**config.mk**
```make
export PLATFORM = ihp-sg13g2
export DESIGN_NAME = hazard_ctrl
export DESIGN_NICKNAME = d
export VERILOG_FILES = /design/src/rtl/hazard_ctrl_pkg.sv /design/src/rtl/hazard_ctrl_sat_counter.sv /design/src/rtl/hazard_ctrl.sv
export SDC_FILE = /design/constraint.sdc
export NUM_CORES = 1
export LEC_CHECK = 0
export BUFFER_PORTS_ARGS = -buffer_cell sg13g2_buf_2
export CAP_MARGIN = 25
export CORE_MARGIN = 35
export CORE_UTILIZATION = 51
export CTS_CLUSTER_DIAMETER = 30
export DETAILED_ROUTE_END_ITERATION = 8
export GPL_TIMING_DRIVEN = 0
export PLACE_DENSITY = 0.82
export SETUP_SLACK_MARGIN = 0.02
export SYNTH_ARGS = -nofsm -noshare
export SYNTH_HDL_FRONTEND = slang
export SYNTH_SLANG_ARGS = --single-unit
```
**constraint.sdc**
```tcl
create_clock -name clk -period 1.7 [get_ports clk]
set_clock_uncertainty 0.15 [all_clocks]
set_input_delay 0.34 -clock clk [delete_from_list [all_inputs] [get_ports clk]]
set_output_delay 0.34 -clock clk [all_outputs]
set_load 0.02 [all_outputs]
```
**src/rtl/hazard_ctrl_pkg.sv**
```systemverilog
// Shared pipeline definitions: JumpBranch codes, hazard FSM states and the
// per-state pipeline control decode used by the hazard sequencer.
package hazard_ctrl_pkg;

  typedef enum logic [2:0] {
    JbOthers = 3'd0,
    JbBeq    = 3'd1,
    JbBne    = 3'd2,
    JbJr     = 3'd3,
    JbJ      = 3'd4,
    JbJal    = 3'd7
  } jump_branch_e;

  typedef enum logic [1:0] {
    StRun     = 2'd0,
    StFlush   = 2'd1,
    StStall   = 2'd2,
    StMemWait = 2'd3
  } hazard_state_e;

  typedef struct packed {
    logic pc_write;
    logic if_id_write;
    logic if_id_flush;
    logic id_ex_flush;
    logic ex_mem_write;
    logic mem_wb_flush;
  } pipe_ctrl_t;

  localparam int unsigned StallW = 2;

  function automatic pipe_ctrl_t ctrl_for_state(hazard_state_e st);
    pipe_ctrl_t c;
    c = '{pc_write: 1'b1, if_id_write: 1'b1, if_id_flush: 1'b0,
          id_ex_flush: 1'b0, ex_mem_write: 1'b1, mem_wb_flush: 1'b0};
    case (st)
      StFlush: c.if_id_flush = 1'b1;
      StStall: begin
        c.pc_write    = 1'b0;
        c.if_id_write = 1'b0;
        c.id_ex_flush = 1'b1;
      end
      StMemWait: begin
        c.pc_write     = 1'b0;
        c.if_id_write  = 1'b0;
        c.ex_mem_write = 1'b0;
        c.mem_wb_flush = 1'b1;
      end
      default: ;
    endcase
    return c;
  endfunction

endpackage

```
**src/rtl/hazard_ctrl_sat_counter.sv**
```systemverilog
// Saturating up-counter with synchronous clear; holds at all-ones.
module sat_counter #(
  parameter int unsigned CNT_W = 32
) (
  input  logic             clk,
  input  logic             clear,
  input  logic             inc,
  output logic [CNT_W-1:0] count
);

  logic [CNT_W-1:0] count_q;

  always_ff @(posedge clk) begin
    if (clear) begin
      count_q <= '0;
    end else if (inc && (count_q != '1)) begin
      count_q <= count_q + CNT_W'(1);
    end
  end

  assign count = count_q;

endmodule

```
**src/rtl/hazard_ctrl.sv**
```systemverilog
// Stall/flush sequencer for the 5-stage MIPS pipeline: load-use and branch-operand
// stalls, taken-branch fetch squash, data-memory freeze and performance counters.
module hazard_ctrl
  import hazard_ctrl_pkg::*;
#(
  parameter int unsigned CNT_W       = 32,
  parameter int unsigned MEM_TIMEOUT = 64
) (
  input  logic             clk,
  input  logic             rst,
  input  logic [2:0]       ID_JumpBranch,
  input  logic [4:0]       ID_rsAddr,
  input  logic [4:0]       ID_rtAddr,
  input  logic             ID_UsesRt,
  input  logic             ID_MemWrite,
  input  logic             ID_Taken,
  input  logic [4:0]       EX_wrAddr,
  input  logic             EX_RegWrite,
  input  logic             EX_MemtoReg,
  input  logic [4:0]       MEM_wrAddr,
  input  logic             MEM_MemtoReg,
  input  logic             mem_busy,
  output logic             PC_Write,
  output logic             IF_ID_Write,
  output logic             IF_ID_Flush,
  output logic             ID_EX_Flush,
  output logic             EX_MEM_Write,
  output logic             MEM_WB_Flush,
  output logic             mem_err,
  output logic [CNT_W-1:0] stall_cnt,
  output logic [CNT_W-1:0] flush_cnt
);

  localparam int unsigned TW = $clog2(MEM_TIMEOUT + 1);
  localparam logic [TW-1:0] TimeoutLast = TW'(MEM_TIMEOUT - 1);

  jump_branch_e       jb;
  logic               ex_rs, ex_rt, mem_rs, mem_rt;
  logic               lu_rt, br_rt, is_br, lu;
  logic [StallW-1:0]  lu_len, br_len, stall_len;

  hazard_state_e      state_q, state_d, resume_q, resume_d;
  logic [StallW-1:0]  rem_q, rem_d;
  pipe_ctrl_t         ctrl_q;
  logic               mem_err_q;
  logic               flush_hit, stall_inc, timeout_hit;
  logic [TW-1:0]      busy_cnt;

  assign jb = jump_branch_e'(ID_JumpBranch);

  // Hazard detection: stall length is the worst case over all producers.
  always_comb begin
    ex_rs  = (EX_wrAddr != 5'd0) && (EX_wrAddr == ID_rsAddr);
    ex_rt  = (EX_wrAddr != 5'd0) && (EX_wrAddr == ID_rtAddr);
    mem_rs = (MEM_wrAddr != 5'd0) && (MEM_wrAddr == ID_rsAddr);
    mem_rt = (MEM_wrAddr != 5'd0) && (MEM_wrAddr == ID_rtAddr);
    // SW store data comes from WB->MEM forwarding, so rt of a store never stalls.
    lu_rt  = ID_UsesRt && !ID_MemWrite;
    br_rt  = (jb == JbBeq) || (jb == JbBne);
    is_br  = br_rt || (jb == JbJr);
    lu     = EX_MemtoReg && (ex_rs || (ex_rt && lu_rt));
    lu_len = lu ? 2'd1 : 2'd0;
    br_len = 2'd0;
    if (is_br) begin
      if (ex_rs || (br_rt && ex_rt)) begin
        if (EX_MemtoReg) begin
          br_len = 2'd2;
        end else if (EX_RegWrite) begin
          br_len = 2'd1;
        end
      end
      if ((br_len == 2'd0) && MEM_MemtoReg && (mem_rs || (br_rt && mem_rt))) begin
        br_len = 2'd1;
      end
    end
    stall_len = (br_len > lu_len) ? br_len : lu_len;
  end

  always_comb begin
    state_d   = state_q;
    rem_d     = rem_q;
    resume_d  = resume_q;
    flush_hit = 1'b0;
    if (mem_busy) begin
      state_d = StMemWait;
      unique case (state_q)
        // The stall cycle just completed still counts; remember what is left.
        StStall: begin
          resume_d = (rem_q == 2'd1) ? StRun : StStall;
          rem_d    = rem_q - 2'd1;
        end
        StMemWait: resume_d = resume_q;
        StRun, StFlush: resume_d = StRun;
      endcase
    end else begin
      unique case (state_q)
        StMemWait: state_d = resume_q;
        StStall: begin
          if (rem_q == 2'd1) begin
            state_d = StRun;
          end else begin
            rem_d = rem_q - 2'd1;
          end
        end
        StRun, StFlush: begin
          if (stall_len != 2'd0) begin
            state_d = StStall;
            rem_d   = stall_len;
          end else if (ID_Taken) begin
            state_d   = StFlush;
            flush_hit = 1'b1;
          end else begin
            state_d = StRun;
          end
        end
      endcase
    end
  end

  assign stall_inc   = (state_d == StStall) || (state_d == StMemWait);
  assign timeout_hit = mem_busy && (busy_cnt >= TimeoutLast);

  always_ff @(posedge clk) begin
    if (rst) begin
      state_q   <= StRun;
      rem_q     <= '0;
      resume_q  <= StRun;
      ctrl_q    <= ctrl_for_state(StRun);
      mem_err_q <= 1'b0;
    end else begin
      state_q  <= state_d;
      rem_q    <= rem_d;
      resume_q <= resume_d;
      ctrl_q   <= ctrl_for_state(state_d);
      if (timeout_hit) begin
        mem_err_q <= 1'b1;
      end
    end
  end

  sat_counter #(.CNT_W(CNT_W)) u_stall_cnt (
    .clk  (clk),
    .clear(rst),
    .inc  (stall_inc),
    .count(stall_cnt)
  );

  sat_counter #(.CNT_W(CNT_W)) u_flush_cnt (
    .clk  (clk),
    .clear(rst),
    .inc  (flush_hit),
    .count(flush_cnt)
  );

  sat_counter #(.CNT_W(TW)) u_busy_cnt (
    .clk  (clk),
    .clear(rst || !mem_busy),
    .inc  (mem_busy),
    .count(busy_cnt)
  );

  assign PC_Write     = ctrl_q.pc_write;
  assign IF_ID_Write  = ctrl_q.if_id_write;
  assign IF_ID_Flush  = ctrl_q.if_id_flush;
  assign ID_EX_Flush  = ctrl_q.id_ex_flush;
  assign EX_MEM_Write = ctrl_q.ex_mem_write;
  assign MEM_WB_Flush = ctrl_q.mem_wb_flush;
  assign mem_err      = mem_err_q;

endmodule

```
**ihp-sg13g2_excerpts/config.mk**
```make
# From ihp-sg13g2/config.mk (excerpt)
# The design's config.mk overrides what is set with ?=.
export DONT_USE_CELLS += \
sg13g2_lgcp_1 \
sg13g2_sighold \
sg13g2_slgcp_1 \
sg13g2_dfrbp_2
export CORE_MARGIN ?= 17.5
export PLACE_DENSITY ?= 0.65
export MIN_ROUTING_LAYER    ?= Metal2
export MAX_ROUTING_LAYER    ?= Metal5
```
**ihp-sg13g2_excerpts/tech.lef**
```lef
# From ihp-sg13g2/lef/sg13g2_tech.lef (excerpt)
LAYER Metal1
  TYPE ROUTING ;
  DIRECTION HORIZONTAL ;
  PITCH 0.42 ;
  WIDTH 0.16 ;
END Metal1
LAYER Metal2
  TYPE ROUTING ;
  DIRECTION VERTICAL ;
  PITCH 0.48 ;
  WIDTH 0.20 ;
END Metal2
LAYER Metal3
  TYPE ROUTING ;
  DIRECTION HORIZONTAL ;
  PITCH 0.42 ;
  WIDTH 0.20 ;
END Metal3
LAYER Metal4
  TYPE ROUTING ;
  DIRECTION VERTICAL ;
  PITCH 0.48 ;
  WIDTH 0.20 ;
END Metal4
LAYER Metal5
  TYPE ROUTING ;
  DIRECTION HORIZONTAL ;
  PITCH 0.42 ;
  WIDTH 0.20 ;
END Metal5
# From ihp-sg13g2/lef/sg13g2_stdcell.lef (excerpt)
SITE CoreSite
  CLASS CORE ;
  SIZE 0.48 BY 3.78 ;
END CoreSite
```
**ihp-sg13g2_excerpts/setRC.tcl**
```tcl
# From ihp-sg13g2/setRC.tcl (excerpt)
# kohm/um and pF/um, for estimates until the routed wires are extracted.
set_layer_rc -layer Metal2 -resistance 2.53519E-03 -capacitance 1.69121E-04
set_layer_rc -layer Metal3 -resistance 1.54329E-03 -capacitance 1.82832E-04
set_layer_rc -layer Metal4 -resistance 6.31424E-04 -capacitance 1.66454E-04
set_layer_rc -layer Metal5 -resistance 6.84051E-04 -capacitance 8.57431E-05
set_wire_rc -signal -resistance 2.07259E-03 -capacitance 1.73072E-04
set_wire_rc -clock -resistance 2.48603E-03 -capacitance 1.44812E-04
```
**ihp-sg13g2_excerpts/cells.lib**
```liberty
/* Excerpt of the cell library that the flow read, with its values unchanged. It holds, for a
   selection of cell families, the type with the most instances after synthesis (run 1). It also
   covers part of the worst setup path after layout (run 1). Some of that path's arcs have their
   delay table, in full. Other cells, attributes and tables are omitted. */
/* ihp-sg13g2/lib/sg13g2_stdcell_typ_1p20V_25C.lib */
library (sg13g2_stdcell_typ_1p20V_25C) {
  delay_model : table_lookup;
  capacitive_load_unit (1,pf);
  leakage_power_unit : "1pW";
  time_unit : "1ns";
  voltage_unit : "1V";
  nom_temperature : 25;
  nom_voltage : 1.2;
  operating_conditions (sg13g2_stdcell_typ_1p20V_25C) {
    process : 1;
    temperature : 25;
    voltage : 1.2;
  }
  lu_table_template (TIMING_DELAY_7x7ds1) {
    variable_1 : input_net_transition;
    variable_2 : total_output_net_capacitance;
  }
  cell (sg13g2_and2_1) {
    area : 9.072;
    pin (X) {
      direction : "output";
      function : "(A*B)";
      timing () {
        related_pin : "B";
        timing_sense : positive_unate;
        timing_type : combinational;
        cell_rise (TIMING_DELAY_7x7ds1) {
          index_1 ("0.0186, 0.0966, 0.174, 0.3294, 0.6408, 1.263, 2.5074");
          index_2 ("0.001, 0.0234, 0.039, 0.0648, 0.108, 0.18, 0.3");
          values ( \
            "0.0708644, 0.139707, 0.183297, 0.254913, 0.374553, 0.573992, 0.906072", \
            "0.101782, 0.171414, 0.21506, 0.286705, 0.406499, 0.60576, 0.938076", \
            "0.12286, 0.19369, 0.237393, 0.309169, 0.428788, 0.628273, 0.960245", \
            "0.153264, 0.226618, 0.270243, 0.341977, 0.461873, 0.661303, 0.993491", \
            "0.194895, 0.275986, 0.319144, 0.390797, 0.510158, 0.709518, 1.04161", \
            "0.249501, 0.343695, 0.388548, 0.460117, 0.57928, 0.778562, 1.11102", \
            "0.321032, 0.436225, 0.485923, 0.559083, 0.679413, 0.879465, 1.2122" \
          );
        }
      }
    }
    pin (A) {
      direction : "input";
      capacitance : 0.00254256;
    }
    pin (B) {
      direction : "input";
      capacitance : 0.00253612;
    }
  }
  cell (sg13g2_dfrbpq_1) {
    area : 48.9888;
    cell_leakage_power : 510.516;
    pin (Q) {
      direction : "output";
      function : "IQ";
    }
    pin (CLK) {
      direction : "input";
      capacitance : 0.00276968;
    }
    pin (D) {
      direction : "input";
      capacitance : 0.00141962;
    }
    pin (RESET_B) {
      direction : "input";
      capacitance : 0.00508666;
    }
    ff (IQ,IQN) {
      clear : "RESET_B'";
      clocked_on : "CLK";
      next_state : "D";
    }
  }
  cell (sg13g2_inv_1) {
    area : 5.4432;
    cell_leakage_power : 63.0032;
    pin (Y) {
      direction : "output";
      function : "!(A)";
    }
    pin (A) {
      direction : "input";
      capacitance : 0.00286745;
    }
  }
  cell (sg13g2_mux2_1) {
    area : 18.144;
    cell_leakage_power : 246.339;
    pin (X) {
      direction : "output";
      function : "(!S*A0)+(S*A1)";
    }
    pin (A0) {
      direction : "input";
      capacitance : 0.00278055;
    }
    pin (A1) {
      direction : "input";
      capacitance : 0.00288461;
    }
    pin (S) {
      direction : "input";
      capacitance : 0.00505031;
    }
  }
  cell (sg13g2_nand2_1) {
    area : 7.2576;
    cell_leakage_power : 81.2456;
    pin (Y) {
      direction : "output";
      function : "!(A*B)";
    }
    pin (A) {
      direction : "input";
      capacitance : 0.00288593;
    }
    pin (B) {
      direction : "input";
      capacitance : 0.00297812;
    }
  }
  cell (sg13g2_nand4_1) {
    area : 10.8864;
    pin (Y) {
      direction : "output";
      function : "!(A*B*C*D)";
      timing () {
        related_pin : "A";
        timing_sense : negative_unate;
        timing_type : combinational;
        cell_fall (TIMING_DELAY_7x7ds1) {
          index_1 ("0.0186, 0.0966, 0.174, 0.3294, 0.6408, 1.263, 2.5074");
          index_2 ("0.001, 0.0234, 0.039, 0.0648, 0.108, 0.18, 0.3");
          values ( \
            "0.0571422, 0.23621, 0.358715, 0.560983, 0.899797, 1.46363, 2.40448", \
            "0.0832838, 0.269501, 0.392465, 0.595222, 0.934148, 1.49842, 2.43911", \
            "0.101703, 0.302745, 0.426483, 0.629321, 0.968394, 1.53301, 2.47339", \
            "0.128065, 0.362824, 0.492718, 0.69756, 1.03638, 1.60097, 2.54196", \
            "0.166688, 0.458366, 0.607765, 0.829731, 1.17673, 1.74079, 2.68016", \
            "0.222943, 0.598115, 0.783269, 1.04512, 1.43144, 2.02012, 2.9652", \
            "0.306275, 0.798252, 1.03454, 1.36326, 1.83016, 2.50546, 3.51282" \
          );
        }
      }
    }
    pin (A) {
      direction : "input";
      capacitance : 0.00287103;
    }
    pin (B) {
      direction : "input";
      capacitance : 0.00301034;
    }
    pin (C) {
      direction : "input";
      capacitance : 0.00302907;
    }
    pin (D) {
      direction : "input";
      capacitance : 0.00299934;
    }
  }
  cell (sg13g2_nor2_1) {
    area : 7.2576;
    cell_leakage_power : 82.9235;
    pin (Y) {
      direction : "output";
      function : "!(A+B)";
    }
    pin (A) {
      direction : "input";
      capacitance : 0.00304068;
    }
    pin (B) {
      direction : "input";
      capacitance : 0.00291906;
    }
  }
}
```
* The excerpt's cells in the synthesized netlist (run 1)
** Instances and area
- nor2_1 :: number 88, area of all instances 638.7 sq um
- dfrbpq_1 :: number 82, area of all instances 4017.1 sq um
- mux2_1 :: number 52, area of all instances 943.5 sq um
- inv_1 :: number 37, area of all instances 201.4 sq um
- nand2_1 :: number 28, area of all instances 203.2 sq um
- nand4_1 :: number 19, area of all instances 206.8 sq um
- and2_1 :: number 4, area of all instances 36.3 sq um
- types not in the excerpt (29) :: number 268, area of all instances 2877.6 sq um
- total :: number 578, area of all instances 9124.5 sq um

* Slew, load and delay along the final worst setup path (run 1)
With extracted wires. A load is pins plus wire; the timer also models wire resistance, so a delay can differ from the table's value at that load.
** Launch
- Path type :: register -> register
- Clock arrival at the launching flip-flop :: 0.3335 ns
** Arcs
- dfrbpq_2 :: pins CLK to Q, transitions rise to rise, wire delay to the input 0.0000 ns, input transition 0.0360 ns, output load 0.0138 pF, cell delay 0.1959 ns
- and4_1 :: pins C to X, transitions rise to rise, wire delay to the input 0.0002 ns, input transition 0.0414 ns, output load 0.0082 pF, cell delay 0.1708 ns
- and2_1 :: pins B to X, transitions rise to rise, wire delay to the input 0.0001 ns, input transition 0.0568 ns, output load 0.0096 pF, cell delay 0.1127 ns
- nand3_1 :: pins C to Y, transitions rise to fall, wire delay to the input 0.0001 ns, input transition 0.0520 ns, output load 0.0160 pF, cell delay 0.1600 ns
- nor3_2 :: pins A to Y, transitions fall to rise, wire delay to the input 0.0003 ns, input transition 0.1562 ns, output load 0.0183 pF, cell delay 0.1863 ns
- buf_8 :: pins A to X, transitions rise to rise, wire delay to the input 0.0002 ns, input transition 0.1510 ns, output load 0.0184 pF, cell delay 0.1180 ns
- buf_8 :: pins A to X, transitions rise to rise, wire delay to the input 0.0002 ns, input transition 0.0288 ns, output load 0.0254 pF, cell delay 0.0702 ns
- buf_8 :: pins A to X, transitions rise to rise, wire delay to the input 0.0008 ns, input transition 0.0260 ns, output load 0.0108 pF, cell delay 0.0633 ns
- buf_8 :: pins A to X, transitions rise to rise, wire delay to the input 0.0001 ns, input transition 0.0193 ns, output load 0.0244 pF, cell delay 0.0652 ns
- nand4_1 :: pins A to Y, transitions rise to fall, wire delay to the input 0.0006 ns, input transition 0.0250 ns, output load 0.0099 pF, cell delay 0.1305 ns
- nor3_2 :: pins C to Y, transitions fall to rise, wire delay to the input 0.0001 ns, input transition 0.1424 ns, output load 0.0095 pF, cell delay 0.1192 ns
- mux2_1 :: pins S to X, transitions rise to fall, wire delay to the input 0.0001 ns, input transition 0.1090 ns, output load 0.0042 pF, cell delay 0.1847 ns
** End of the path
- Arrival time :: 1.9131 ns
- Required time :: 1.7706 ns
- Slack :: -0.1425 ns

==> results.json, run 1 <==
{
  "status": "complete, but fails checks",
  "failed_checks": "fanout limit, setup timing",
  "multi_input_area_um2": 4919,
  "final_cells": 905,
  "top_usage_layer": "Metal2",
  "antenna_cells": 0,
  "p_total_w": 0.004360,
  "cellLeakagePower_nw": 364.7,
  "max-vdd-ir-drop_uv": 5554,
  "cts_max_path_buffers": 2,
  "grt_usage_pct": 7.718,
  "ys_seq_area_share_pct": 44.03,
  "cp.arrival_ns": 1.91,
  "seqCellArea_um2": 4053,
  "die_w_um": 203.8,
  "wirelength_um": 26230,
  "crit_fanout": 5,
  "die_h_um": 203.8,
  "grt_pass1_wl_um": 37070,
  "relSlewSlack_pct": 83.83,
  "placedCellCount": 786,
  "coreArea_um2": 17150,
  "dpl-instance-area_um2": 11060,
  "gp_congestion": 0.5749,
  "layout_common_cells": "114 x buf_2, 100 x buf_1, 82 x tiehi",
  "placementRows": 34,
  "ys_types": 36,
  "taps": 0,
  "cts_htree_levels": 4,
  "worst_r2r_endpoint": "u_stall_cnt.count[19]$_SDFFE_PP0P_",
  "finalSetupTns_ns": -1.631,
  "yosys_warnings": 1,
  "hold_depth": 2,
  "setup_slack_ns": -0.1425,
  "clock-sinks": 82,
  "cpMaxStageDelayCell": "dfrbpq_2",
  "rsz0062_at_grt": "yes",
  "area_growth_pct": 42.69,
  "vias_per_cell": 6.072,
  "worstHoldStart": "rst",
  "cp_cell_sequence": "and4_1, and2_1, nand3_1, nor3_2, buf_8, buf_8, buf_8, buf_8, nand4_1, nor3_2, mux2_1",
  "initial_core_util_pct": 53.21,
  "cpMostUsedCell": "buf_8",
  "reg2reg_from": "u_stall_cnt.count[3]$_SDFFE_PP0P_",
  "clock_latency_ns": 0.34,
  "antenna_found_initial": 0,
  "final_max_slew_viol_count": 0,
  "end_kind": "flip-flop",
  "drtIter0Drc": 495,
  "cap_viol_max_count": 0,
  "drc": 0,
  "grt-ovfl-total": 0,
  "tritoncts": "done",
  "dr.pass1.iters": 5,
  "fin_crit_ns": 1.842,
  "powerDensity_nw_per_um2": 334.8,
  "use_metal4_pct": 0.3617,
  "whs_ns": 0.02661,
  "hold_viol": 0,
  "fin_nets": 925,
  "grt_util_metal3_pct": 11.08,
  "use_metal2_pct": 20.43,
  "clk_pin_slew_ns": 0.04,
  "ant_nets": 0,
  "grt_max_degree": 17,
  "drv_fanout": 1,
  "cp_top_family": "simple AND/OR/NAND/NOR gates",
  "crit_path_max_incr_delay_ns": 0.20,
  "crit_buf_inv": 4,
  "synth_area_um2": 9125,
  "fillers": 677,
  "fmax_ghz": 0.5427,
  "worst_slew_pin_slew_ns": 0.4055,
  "grt_pass1_vias": 5091,
  "rrSetupSlack_ns": -0.14,
  "critPathKind": "reg2reg",
  "hold_path_class": "in2reg",
  "drive_gt1_share_pct": 27.51,
  "holdPathEnd": "MEM_WB_Flush$_SDFF_PP0_",
  "syn_area_per_cell_um2": 15.79,
  "cts_root_buf": "buf_4",
  "synthCells": 578,
  "synth_flop_cell": "dfrbpq_1",
  "crit_required_ns": 1.77,
  "ys_seq_elements": 82,
  "num_io_pins": 103,
  "io_buffers": 100,
  "numCtsBuffers": 17,
  "routedWlPerCell_um": 28.98,
  "setup_viol": 29,
  "final_common_cell": "buf_2",
  "vias": 5495,
  "ff2ff_path_depth": 11,
  "dp_hpwl_um": 17920,
  "cp-start-kind": "flip-flop",
  "final_area_um2": 13020,
  "die_area_um2": 41520,
  "min_period_over_period_pct": 108.4
}
-- timing repair --
action | CTS | global route
hold buffers | 0 | 0
pin swaps | 40 | 54
setup endpoints to repair | 64 | 64
setup buffers | 59 | 44
resized for setup | 72 | 47
-- area by class of cell --
class                   count  share of cell area, %
clock buffers              17                  3.010
clock inverters            14                 0.5853
inverters                  37                  1.561
multi-input cells         423                  37.78
flip-flops and latches     82                  31.13
plain buffers              34                  3.540
tie cells                  82                  4.571
repair buffers            216                  17.82
-- metal layers --
| layer | routed length (µm) | vias up |
|---|---|---|
| Metal1 | - | 2620 |
| Metal2 | 13700 | 2538 |
| Metal3 | 10430 | 335 |
| Metal4 | 2099 | 2 |
| Metal5 | 3 | - |
-- how the worst max path moves through the flow --
stage	start	endpoint	slack (ns)	depth (start not counted)
2_1_floorplan	ID_JumpBranch[0]	u_stall_cnt.count[17]$_SDFFE_PP0P_	-0.07	10
3_3_place_gp	ID_JumpBranch[1]	u_stall_cnt.count[30]$_SDFFE_PP0P_	-0.36	10
3_5_place_dp	u_flush_cnt.count[1]$_SDFFE_PP0P_	u_flush_cnt.count[5]$_SDFFE_PP0P_	-0.60	8
4_1_cts	u_stall_cnt.count[0]$_SDFFE_PP0P_	u_stall_cnt.count[30]$_SDFFE_PP0P_	-0.08	10
5_1_grt	u_stall_cnt.count[9]$_SDFFE_PP0P_	u_stall_cnt.count[30]$_SDFFE_PP0P_	-0.24	9
6_report	u_stall_cnt.count[3]$_SDFFE_PP0P_	u_stall_cnt.count[19]$_SDFFE_PP0P_	-0.14	11
-- cell families after synthesis --
group,synth area share (%)
other,0.07954
and+or+nand+nor,31.12
buffers and inverters,5.647
muxes,10.34
AOI/OAI and AO/OA,4.811
DFF,44.03
xor gates and xnor gates,3.977
-- where the power goes --
| group | switching, W | internal, W | total, W |
|---|---|---|---|
| sequential | 0.0000115 | 0.00264 | 0.00265 |
| combinational | 0.000231 | 0.000187 | 0.000418 |
| clock | 0.000556 | 0.000735 | 0.00129 |
| total | 0.000799 | 0.00356 | 0.00436 |
-- per-stage QoR --
stage               setup slack, ns  util, %
global route                -0.2399    75.92
floorplan                  -0.07237        -
detailed placement          -0.5987    64.46
CTS                        -0.07534    72.47
finish                      -0.1425    75.92
global placement            -0.3631    63.32
-- synth_stat cells, types with 7 or more instances --
library cell  count  share of area [%]
a21oi_1          18                1.8
o21ai_1          16                1.6
nor2_1           88                7.0
dfrbpq_1         82                 44
xnor2_1           7                1.1
nand4_1          19                2.3
nand3_1          22                2.2
nand2_1          28                2.2
buf_2             8               0.80
xor2_1           18                2.9
nor2b_1          40                4.0
buf_1            22                1.7
nor3_2            9                1.6
nor4_1           15                1.8
nor3_1           36                3.6
and4_1           16                2.5
mux2_1           52                 10
inv_1            37                2.2
-- flip-flops by register name (all words and copies together), names as in the netlist, 2 cells and up --
name and cells:
u_flush_cnt.count 32, u_busy_cnt.count 7, state_q 2, rem_q 2, u_stall_cnt.count 32
-- worst register-to-register path, stage by stage, from the launching register on --
cell and delay, ns:
dfrbpq_2 0.20, and4_1 0.17, and2_1 0.11, nand3_1 0.16, nor3_2 0.19, buf_8 0.12, buf_8 0.07, buf_8 0.06
buf_8 0.07, nand4_1 0.13, nor3_2 0.12, mux2_1 0.18
(Power assumes the default switching activity.)
==> inputs of run 2 (changes only) <==
--- a/config.mk
+++ b/config.mk
@@ -8,11 +8,11 @@
 export BUFFER_PORTS_ARGS = -buffer_cell sg13g2_buf_2
 export CAP_MARGIN = 25
 export CORE_MARGIN = 35
-export CORE_UTILIZATION = 51
+export CORE_UTILIZATION = 45
 export CTS_CLUSTER_DIAMETER = 30
 export DETAILED_ROUTE_END_ITERATION = 8
 export GPL_TIMING_DRIVEN = 0
-export PLACE_DENSITY = 0.82
+export PLACE_DENSITY = 0.74
 export SETUP_SLACK_MARGIN = 0.02
 export SYNTH_ARGS = -nofsm -noshare
 export SYNTH_HDL_FRONTEND = slang
==> run 2 against run 1 <==
Effect of this change:
- the run still ends with fanout limit, setup timing unresolved
- sequential share of layout area decreased by 1.1 points
- largest cell class unchanged
- final area increased by 3.7%
- sequential power about the same
- register-to-register slack about the same
==> results.json, run 2 (synthesis gave the netlist of run 1 again) <==
{
  "ctsHoldBuffers": 0,
  "numCtsBuffers": 17,
  "worst_slew_pin_slew_ns": 0.3539,
  "powerDensity_nw_per_um2": 385.3,
  "antenna_found_initial": 0,
  "hold_depth": 2,
  "min_period_over_period_pct": 108.7,
  "die_w_um": 212.4,
  "fin_nets": 928,
  "grt_pass1_wl_um": 36550,
  "relSlewSlack_pct": 85.88,
  "area_growth_pct": 48.04,
  "p_sw_share_pct": 17.43,
  "holdPathEnd": "MEM_WB_Flush$_SDFF_PP0_",
  "cap_viol_max_count": 0,
  "taps": 0,
  "clk_pin_slew_ns": 0.03,
  "grt_pass1_vias": 5030,
  "die_h_um": 212.4,
  "coreArea_um2": 19330,
  "fmax_ghz": 0.5413,
  "hold_path_class": "in2reg",
  "grt_max_degree": 17,
  "grt_usage_pct": 7.042,
  "cp-start-kind": "flip-flop",
  "die_area_um2": 45110,
  "drive_gt1_share_pct": 27.53,
  "final_area_um2": 13510,
  "rsz0062_at_grt": "yes",
  "num_io_pins": 103,
  "pwr-share-comb_pct": 8.7,
  "p_clk_share_pct": 40.2,
  "cellLeakagePower_nw": 477.5,
  "sequentialPowerShare_pct": 51.0,
  "gp_congestion": 0.5580,
  "dpl-instance-area_um2": 11060,
  "hold_viol": 0,
  "setup_slack_ns": -0.1474,
  "cts_root_buf": "buf_8",
  "whs_ns": 0.09074,
  "crit_fanout": 6,
  "tritoncts": "done",
  "top_usage_layer": "Metal2",
  "crit_buf_inv": 2,
  "crit_path_max_incr_delay_ns": 0.21,
  "clock-sinks": 82,
  "cpMostUsedCell": "buf_4",
  "io_buffers": 100,
  "antenna_cells": 0,
  "drv_fanout": 1,
  "failed_checks": "fanout limit, setup timing",
  "vias": 5262,
  "cp.arrival_ns": 1.87,
  "routedWlPerCell_um": 28.19,
  "initial_core_util_pct": 47.19,
  "p_total_w": 0.005205,
  "drtIter0Drc": 384,
  "dr.pass1.iters": 4,
  "grt-ovfl-total": 0,
  "rrSetupSlack_ns": -0.15,
  "critPathKind": "reg2reg",
  "reg2reg_from": "u_stall_cnt.count[2]$_SDFFE_PP0P_",
  "crit_required_ns": 1.72,
  "status": "complete, but fails checks",
  "intPower_w": 0.004297,
  "wirelength_um": 25590,
  "placementRows": 36,
  "cts_htree_levels": 4,
  "ff2ff_path_depth": 9,
  "worst_r2r_endpoint": "u_stall_cnt.count[25]$_SDFFE_PP0P_",
  "ant_nets": 0,
  "setup_viol": 55,
  "cp_top_family": "simple AND/OR/NAND/NOR gates",
  "dp_hpwl_um": 18010,
  "drc": 0,
  "use_metal4_pct": 0.1529,
  "clock_latency_ns": 0.29,
  "layout_common_cells": "112 x buf_2, 104 x buf_1, 82 x tiehi",
  "cp_cell_sequence": "and4_1, and2_1, nand3_1, nor3_2, buf_4, nand4_1, buf_4, nor4_2, mux2_1",
  "end_kind": "flip-flop",
  "use_metal2_pct": 18.08,
  "vias_per_cell": 5.795,
  "final_max_slew_viol_count": 0,
  "cpMaxStageDelayCell": "mux2_1",
  "max-vdd-ir-drop_uv": 6158,
  "worstHoldStart": "rst",
  "grt_util_metal3_pct": 10.70,
  "final_common_cell": "buf_2",
  "utilization_pct": 69.87,
  "cts_max_path_buffers": 2,
  "p_switching_w": 0.0009070,
  "fin_crit_ns": 1.847
}
==> run 2: power by group through the flow <==
stage	clock network, W	logic (W)	registers [W]
after detailed placement	0	0.000310	0.00268
after global placement	0	0.000285	0.00268
after CTS	0.00212	0.000389	0.00265
after global routing	0.00219	0.000488	0.00266
final	0.00209	0.000455	0.00266
after floorplan	0	0.000188	0.00268
==> run 2: area by class of cell <==
cell class | instances | area [µm²]
Buffer | 34 | 504.4
Clock buffer | 17 | 749.3
Clock inverter | 14 | 76.20
Fill cell | 852 | 5826
Inverter | 37 | 203.2
Multi-Input combinational cell | 423 | 4926
Sequential cell | 82 | 4055
Tie cell | 82 | 595.1
Timing Repair Buffer | 219 | 2399
==> run 2: through the flow <==
step / setup WS [ns] / TNS (ns) / instances
global route: -0.2211 / -7.160 / 908
CTS: -0.05862 / -0.3686 / 878
finish: -0.1474 / -2.951 / 908
detailed placement: -0.6290 / -28.41 / 786
global placement: -0.3811 / -16.78 / 759
floorplan: -0.07237 / -0.5905 / 659
==> run 2: how the worst max path moves through the flow <==
stage | start | depth (start not counted) | slack (ns) | to
finish | u_stall_cnt.count[2]$_SDFFE_PP0P_ | 9 | -0.15 | u_stall_cnt.count[25]$_SDFFE_PP0P_
floorplan | ID_JumpBranch[0] | 10 | -0.07 | u_stall_cnt.count[17]$_SDFFE_PP0P_
detailed placement | u_flush_cnt.count[1]$_SDFFE_PP0P_ | 8 | -0.63 | u_flush_cnt.count[10]$_SDFFE_PP0P_
global route | u_stall_cnt.count[2]$_SDFFE_PP0P_ | 9 | -0.22 | u_stall_cnt.count[30]$_SDFFE_PP0P_
global placement | ID_JumpBranch[1] | 10 | -0.38 | u_stall_cnt.count[30]$_SDFFE_PP0P_
CTS | ID_JumpBranch[0] | 12 | -0.06 | u_stall_cnt.count[29]$_SDFFE_PP0P_
==> run 2: repair_timing <==
item                                   CTS  global route
setup endpoints to repair               64            66
pin swaps                               37            55
endpoints found under the hold margin    0             0
setup buffers                           62            37
gates resized for setup                 78            53
==> run 2: per-layer routing <==
layer / wire [µm] / vias up
Metal5: 17 / -
Metal4: 1495 / 2
Metal3: 10480 / 230
Metal2: 13600 / 2404
Metal1: - / 2626
==> inputs of run 3 (changes only) <==
--- a/config.mk
+++ b/config.mk
@@ -8,12 +8,13 @@
 export BUFFER_PORTS_ARGS = -buffer_cell sg13g2_buf_2
 export CAP_MARGIN = 25
 export CORE_MARGIN = 35
-export CORE_UTILIZATION = 45
+export CORE_UTILIZATION = 51
 export CTS_CLUSTER_DIAMETER = 30
 export DETAILED_ROUTE_END_ITERATION = 8
 export GPL_TIMING_DRIVEN = 0
-export PLACE_DENSITY = 0.74
+export PLACE_DENSITY = 0.82
 export SETUP_SLACK_MARGIN = 0.02
+export SKIP_LAST_GASP = 1
 export SYNTH_ARGS = -nofsm -noshare
 export SYNTH_HDL_FRONTEND = slang
 export SYNTH_SLANG_ARGS = --single-unit
==> run 3 against run 2 <==
Effect of this change:
- worst setup slack better by 0.016 ns
- die area shrank 8.0%
- the run still ends with fanout limit, setup timing unresolved
- non-clock buffer count rose by 2
==> results.json, run 3 (synthesis gave the netlist of run 1 again) <==
{
  "fmax_ghz": 0.5459,
  "fin_crit_ns": 1.832,
  "ctsHoldBuffers": 0,
  "end_kind": "flip-flop",
  "dp_slack_ns": -0.5987,
  "relSlewSlack_pct": 88.44,
  "gp_congestion": 0.5749,
  "p_total_w": 0.004355,
  "crit_path_max_incr_delay_ns": 0.21,
  "p_switching_w": 0.0007914,
  "cellLeakagePower_nw": 365.8,
  "final_common_cell": "buf_2",
  "drc": 0,
  "ant_nets": 0,
  "cpMaxStageDelayCell": "dfrbpq_2",
  "cp.arrival_ns": 1.90,
  "p_clk_share_pct": 29.5,
  "grt_pass1_wl_um": 36580,
  "max-vdd-ir-drop_uv": 3455,
  "vias": 5455,
  "grt_pass1_vias": 5059,
  "cap_viol_max_count": 0,
  "cp-start-kind": "flip-flop",
  "grt_max_degree": 17,
  "intPower_w": 0.003564,
  "numCtsBuffers": 17,
  "taps": 0,
  "rsz0062_at_grt": "yes",
  "whs_ns": 0.02712,
  "drive_gt1_share_pct": 27.03,
  "drv_fanout": 1,
  "dr.pass1.iters": 5,
  "crit_buf_inv": 9,
  "cts_htree_levels": 4,
  "num_io_pins": 103,
  "layout_common_cells": "111 x buf_2, 109 x buf_1, 82 x tiehi",
  "dp_hpwl_um": 17920,
  "tritoncts": "done",
  "io_buffers": 100,
  "die_h_um": 203.8,
  "coreArea_um2": 17150,
  "failed_checks": "fanout limit, setup timing",
  "p_sw_share_pct": 18.17,
  "status": "complete, but fails checks",
  "antenna_cells": 0,
  "cts_root_buf": "buf_4",
  "initial_core_util_pct": 53.21,
  "fin_nets": 930,
  "cp_cell_sequence": "and4_2, nand4_1, buf_1, buf_1, buf_1, buf_1, buf_1, buf_1, buf_1, buf_1, buf_1, nand4_1, nor3_2, mux2_1",
  "hold_path_class": "in2reg",
  "final_max_slew_viol_count": 0,
  "wirelength_um": 25310,
  "setup_viol": 22,
  "crit_fanout": 5,
  "pwr-share-comb_pct": 9.6,
  "sequentialPowerShare_pct": 60.9,
  "antenna_found_initial": 0,
  "routedWlPerCell_um": 27.81,
  "worst_slew_pin_slew_ns": 0.2898,
  "drtIter0Drc": 370,
  "grt_usage_pct": 7.578,
  "crit_required_ns": 1.77,
  "powerDensity_nw_per_um2": 334.6,
  "area_growth_pct": 42.67,
  "min_period_over_period_pct": 107.7,
  "grt-ovfl-total": 0,
  "finalSetupTns_ns": -1.302,
  "placementRows": 34,
  "die_area_um2": 41520,
  "clock_latency_ns": 0.34,
  "setup_slack_ns": -0.1317,
  "cts_max_path_buffers": 2,
  "cp_top_family": "buffers and inverters",
  "hold_viol": 0,
  "clk_pin_slew_ns": 0.04,
  "die_w_um": 203.8,
  "vias_per_cell": 5.995,
  "clock-sinks": 82,
  "critPathKind": "reg2reg",
  "cpMostUsedCell": "buf_1"
}
-- run 3: repair_timing --
item                                   CTS  global route
setup endpoints to repair               64            64
pin swaps                               34            52
endpoints found under the hold margin    0             0
cloned                                   0             0
resized for setup                       63            55
setup buffers                           59            52
-- run 3: area by class of cell --
cell class	instances	area, µm²
tie	82	595.1
buffer	32	401.0
sequential	82	4052
inverter	37	203.2
clock buffer	17	391.9
timing repair buffer	223	2370
multi-input combinational	423	4930
fill	668	4131
clock inverter	14	76.20
-- run 3: final timing paths --
check,from,endpoint,slack (ns),cells past startpoint
hold / removal,rst,MEM_WB_Flush$_SDFF_PP0_,0.03,2
setup / recovery,u_stall_cnt.count[27]$_SDFFE_PP0P_,u_stall_cnt.count[27]$_SDFFE_PP0P_,-0.13,14
hold reg to reg,resume_q[1]$_SDFFE_PP0P_,resume_q[1]$_SDFFE_PP0P_,0.16,2
setup reg to reg,u_stall_cnt.count[27]$_SDFFE_PP0P_,u_stall_cnt.count[27]$_SDFFE_PP0P_,-0.13,14
-- run 3: per-stage QoR --
step           utilization, %  std cells  instance area (µm²)
2_1_floorplan               -        659                 9952
6_report                75.91        910                13020
3_5_place_dp            64.46        786                11060
3_3_place_gp            63.32        759                10860
5_1_grt                 75.91        910                13020
4_1_cts                 71.75        875                12310
-- run 3: metal layers --
metal	routed length [µm]	global-route usage [%]
Metal2	13240	20.06
Metal3	10270	11.05
Metal4	1776	0.1343
Metal5	28	0
-- run 3: power groups by stage --
stage / clock (W) / combinational, W / sequential [W]
CTS: 0.00129 / 0.000349 / 0.00265
global route: 0.00137 / 0.000447 / 0.00265
detailed placement: 0 / 0.000310 / 0.00268
floorplan: 0 / 0.000188 / 0.00268
finish: 0.00129 / 0.000418 / 0.00265
global placement: 0 / 0.000283 / 0.00268
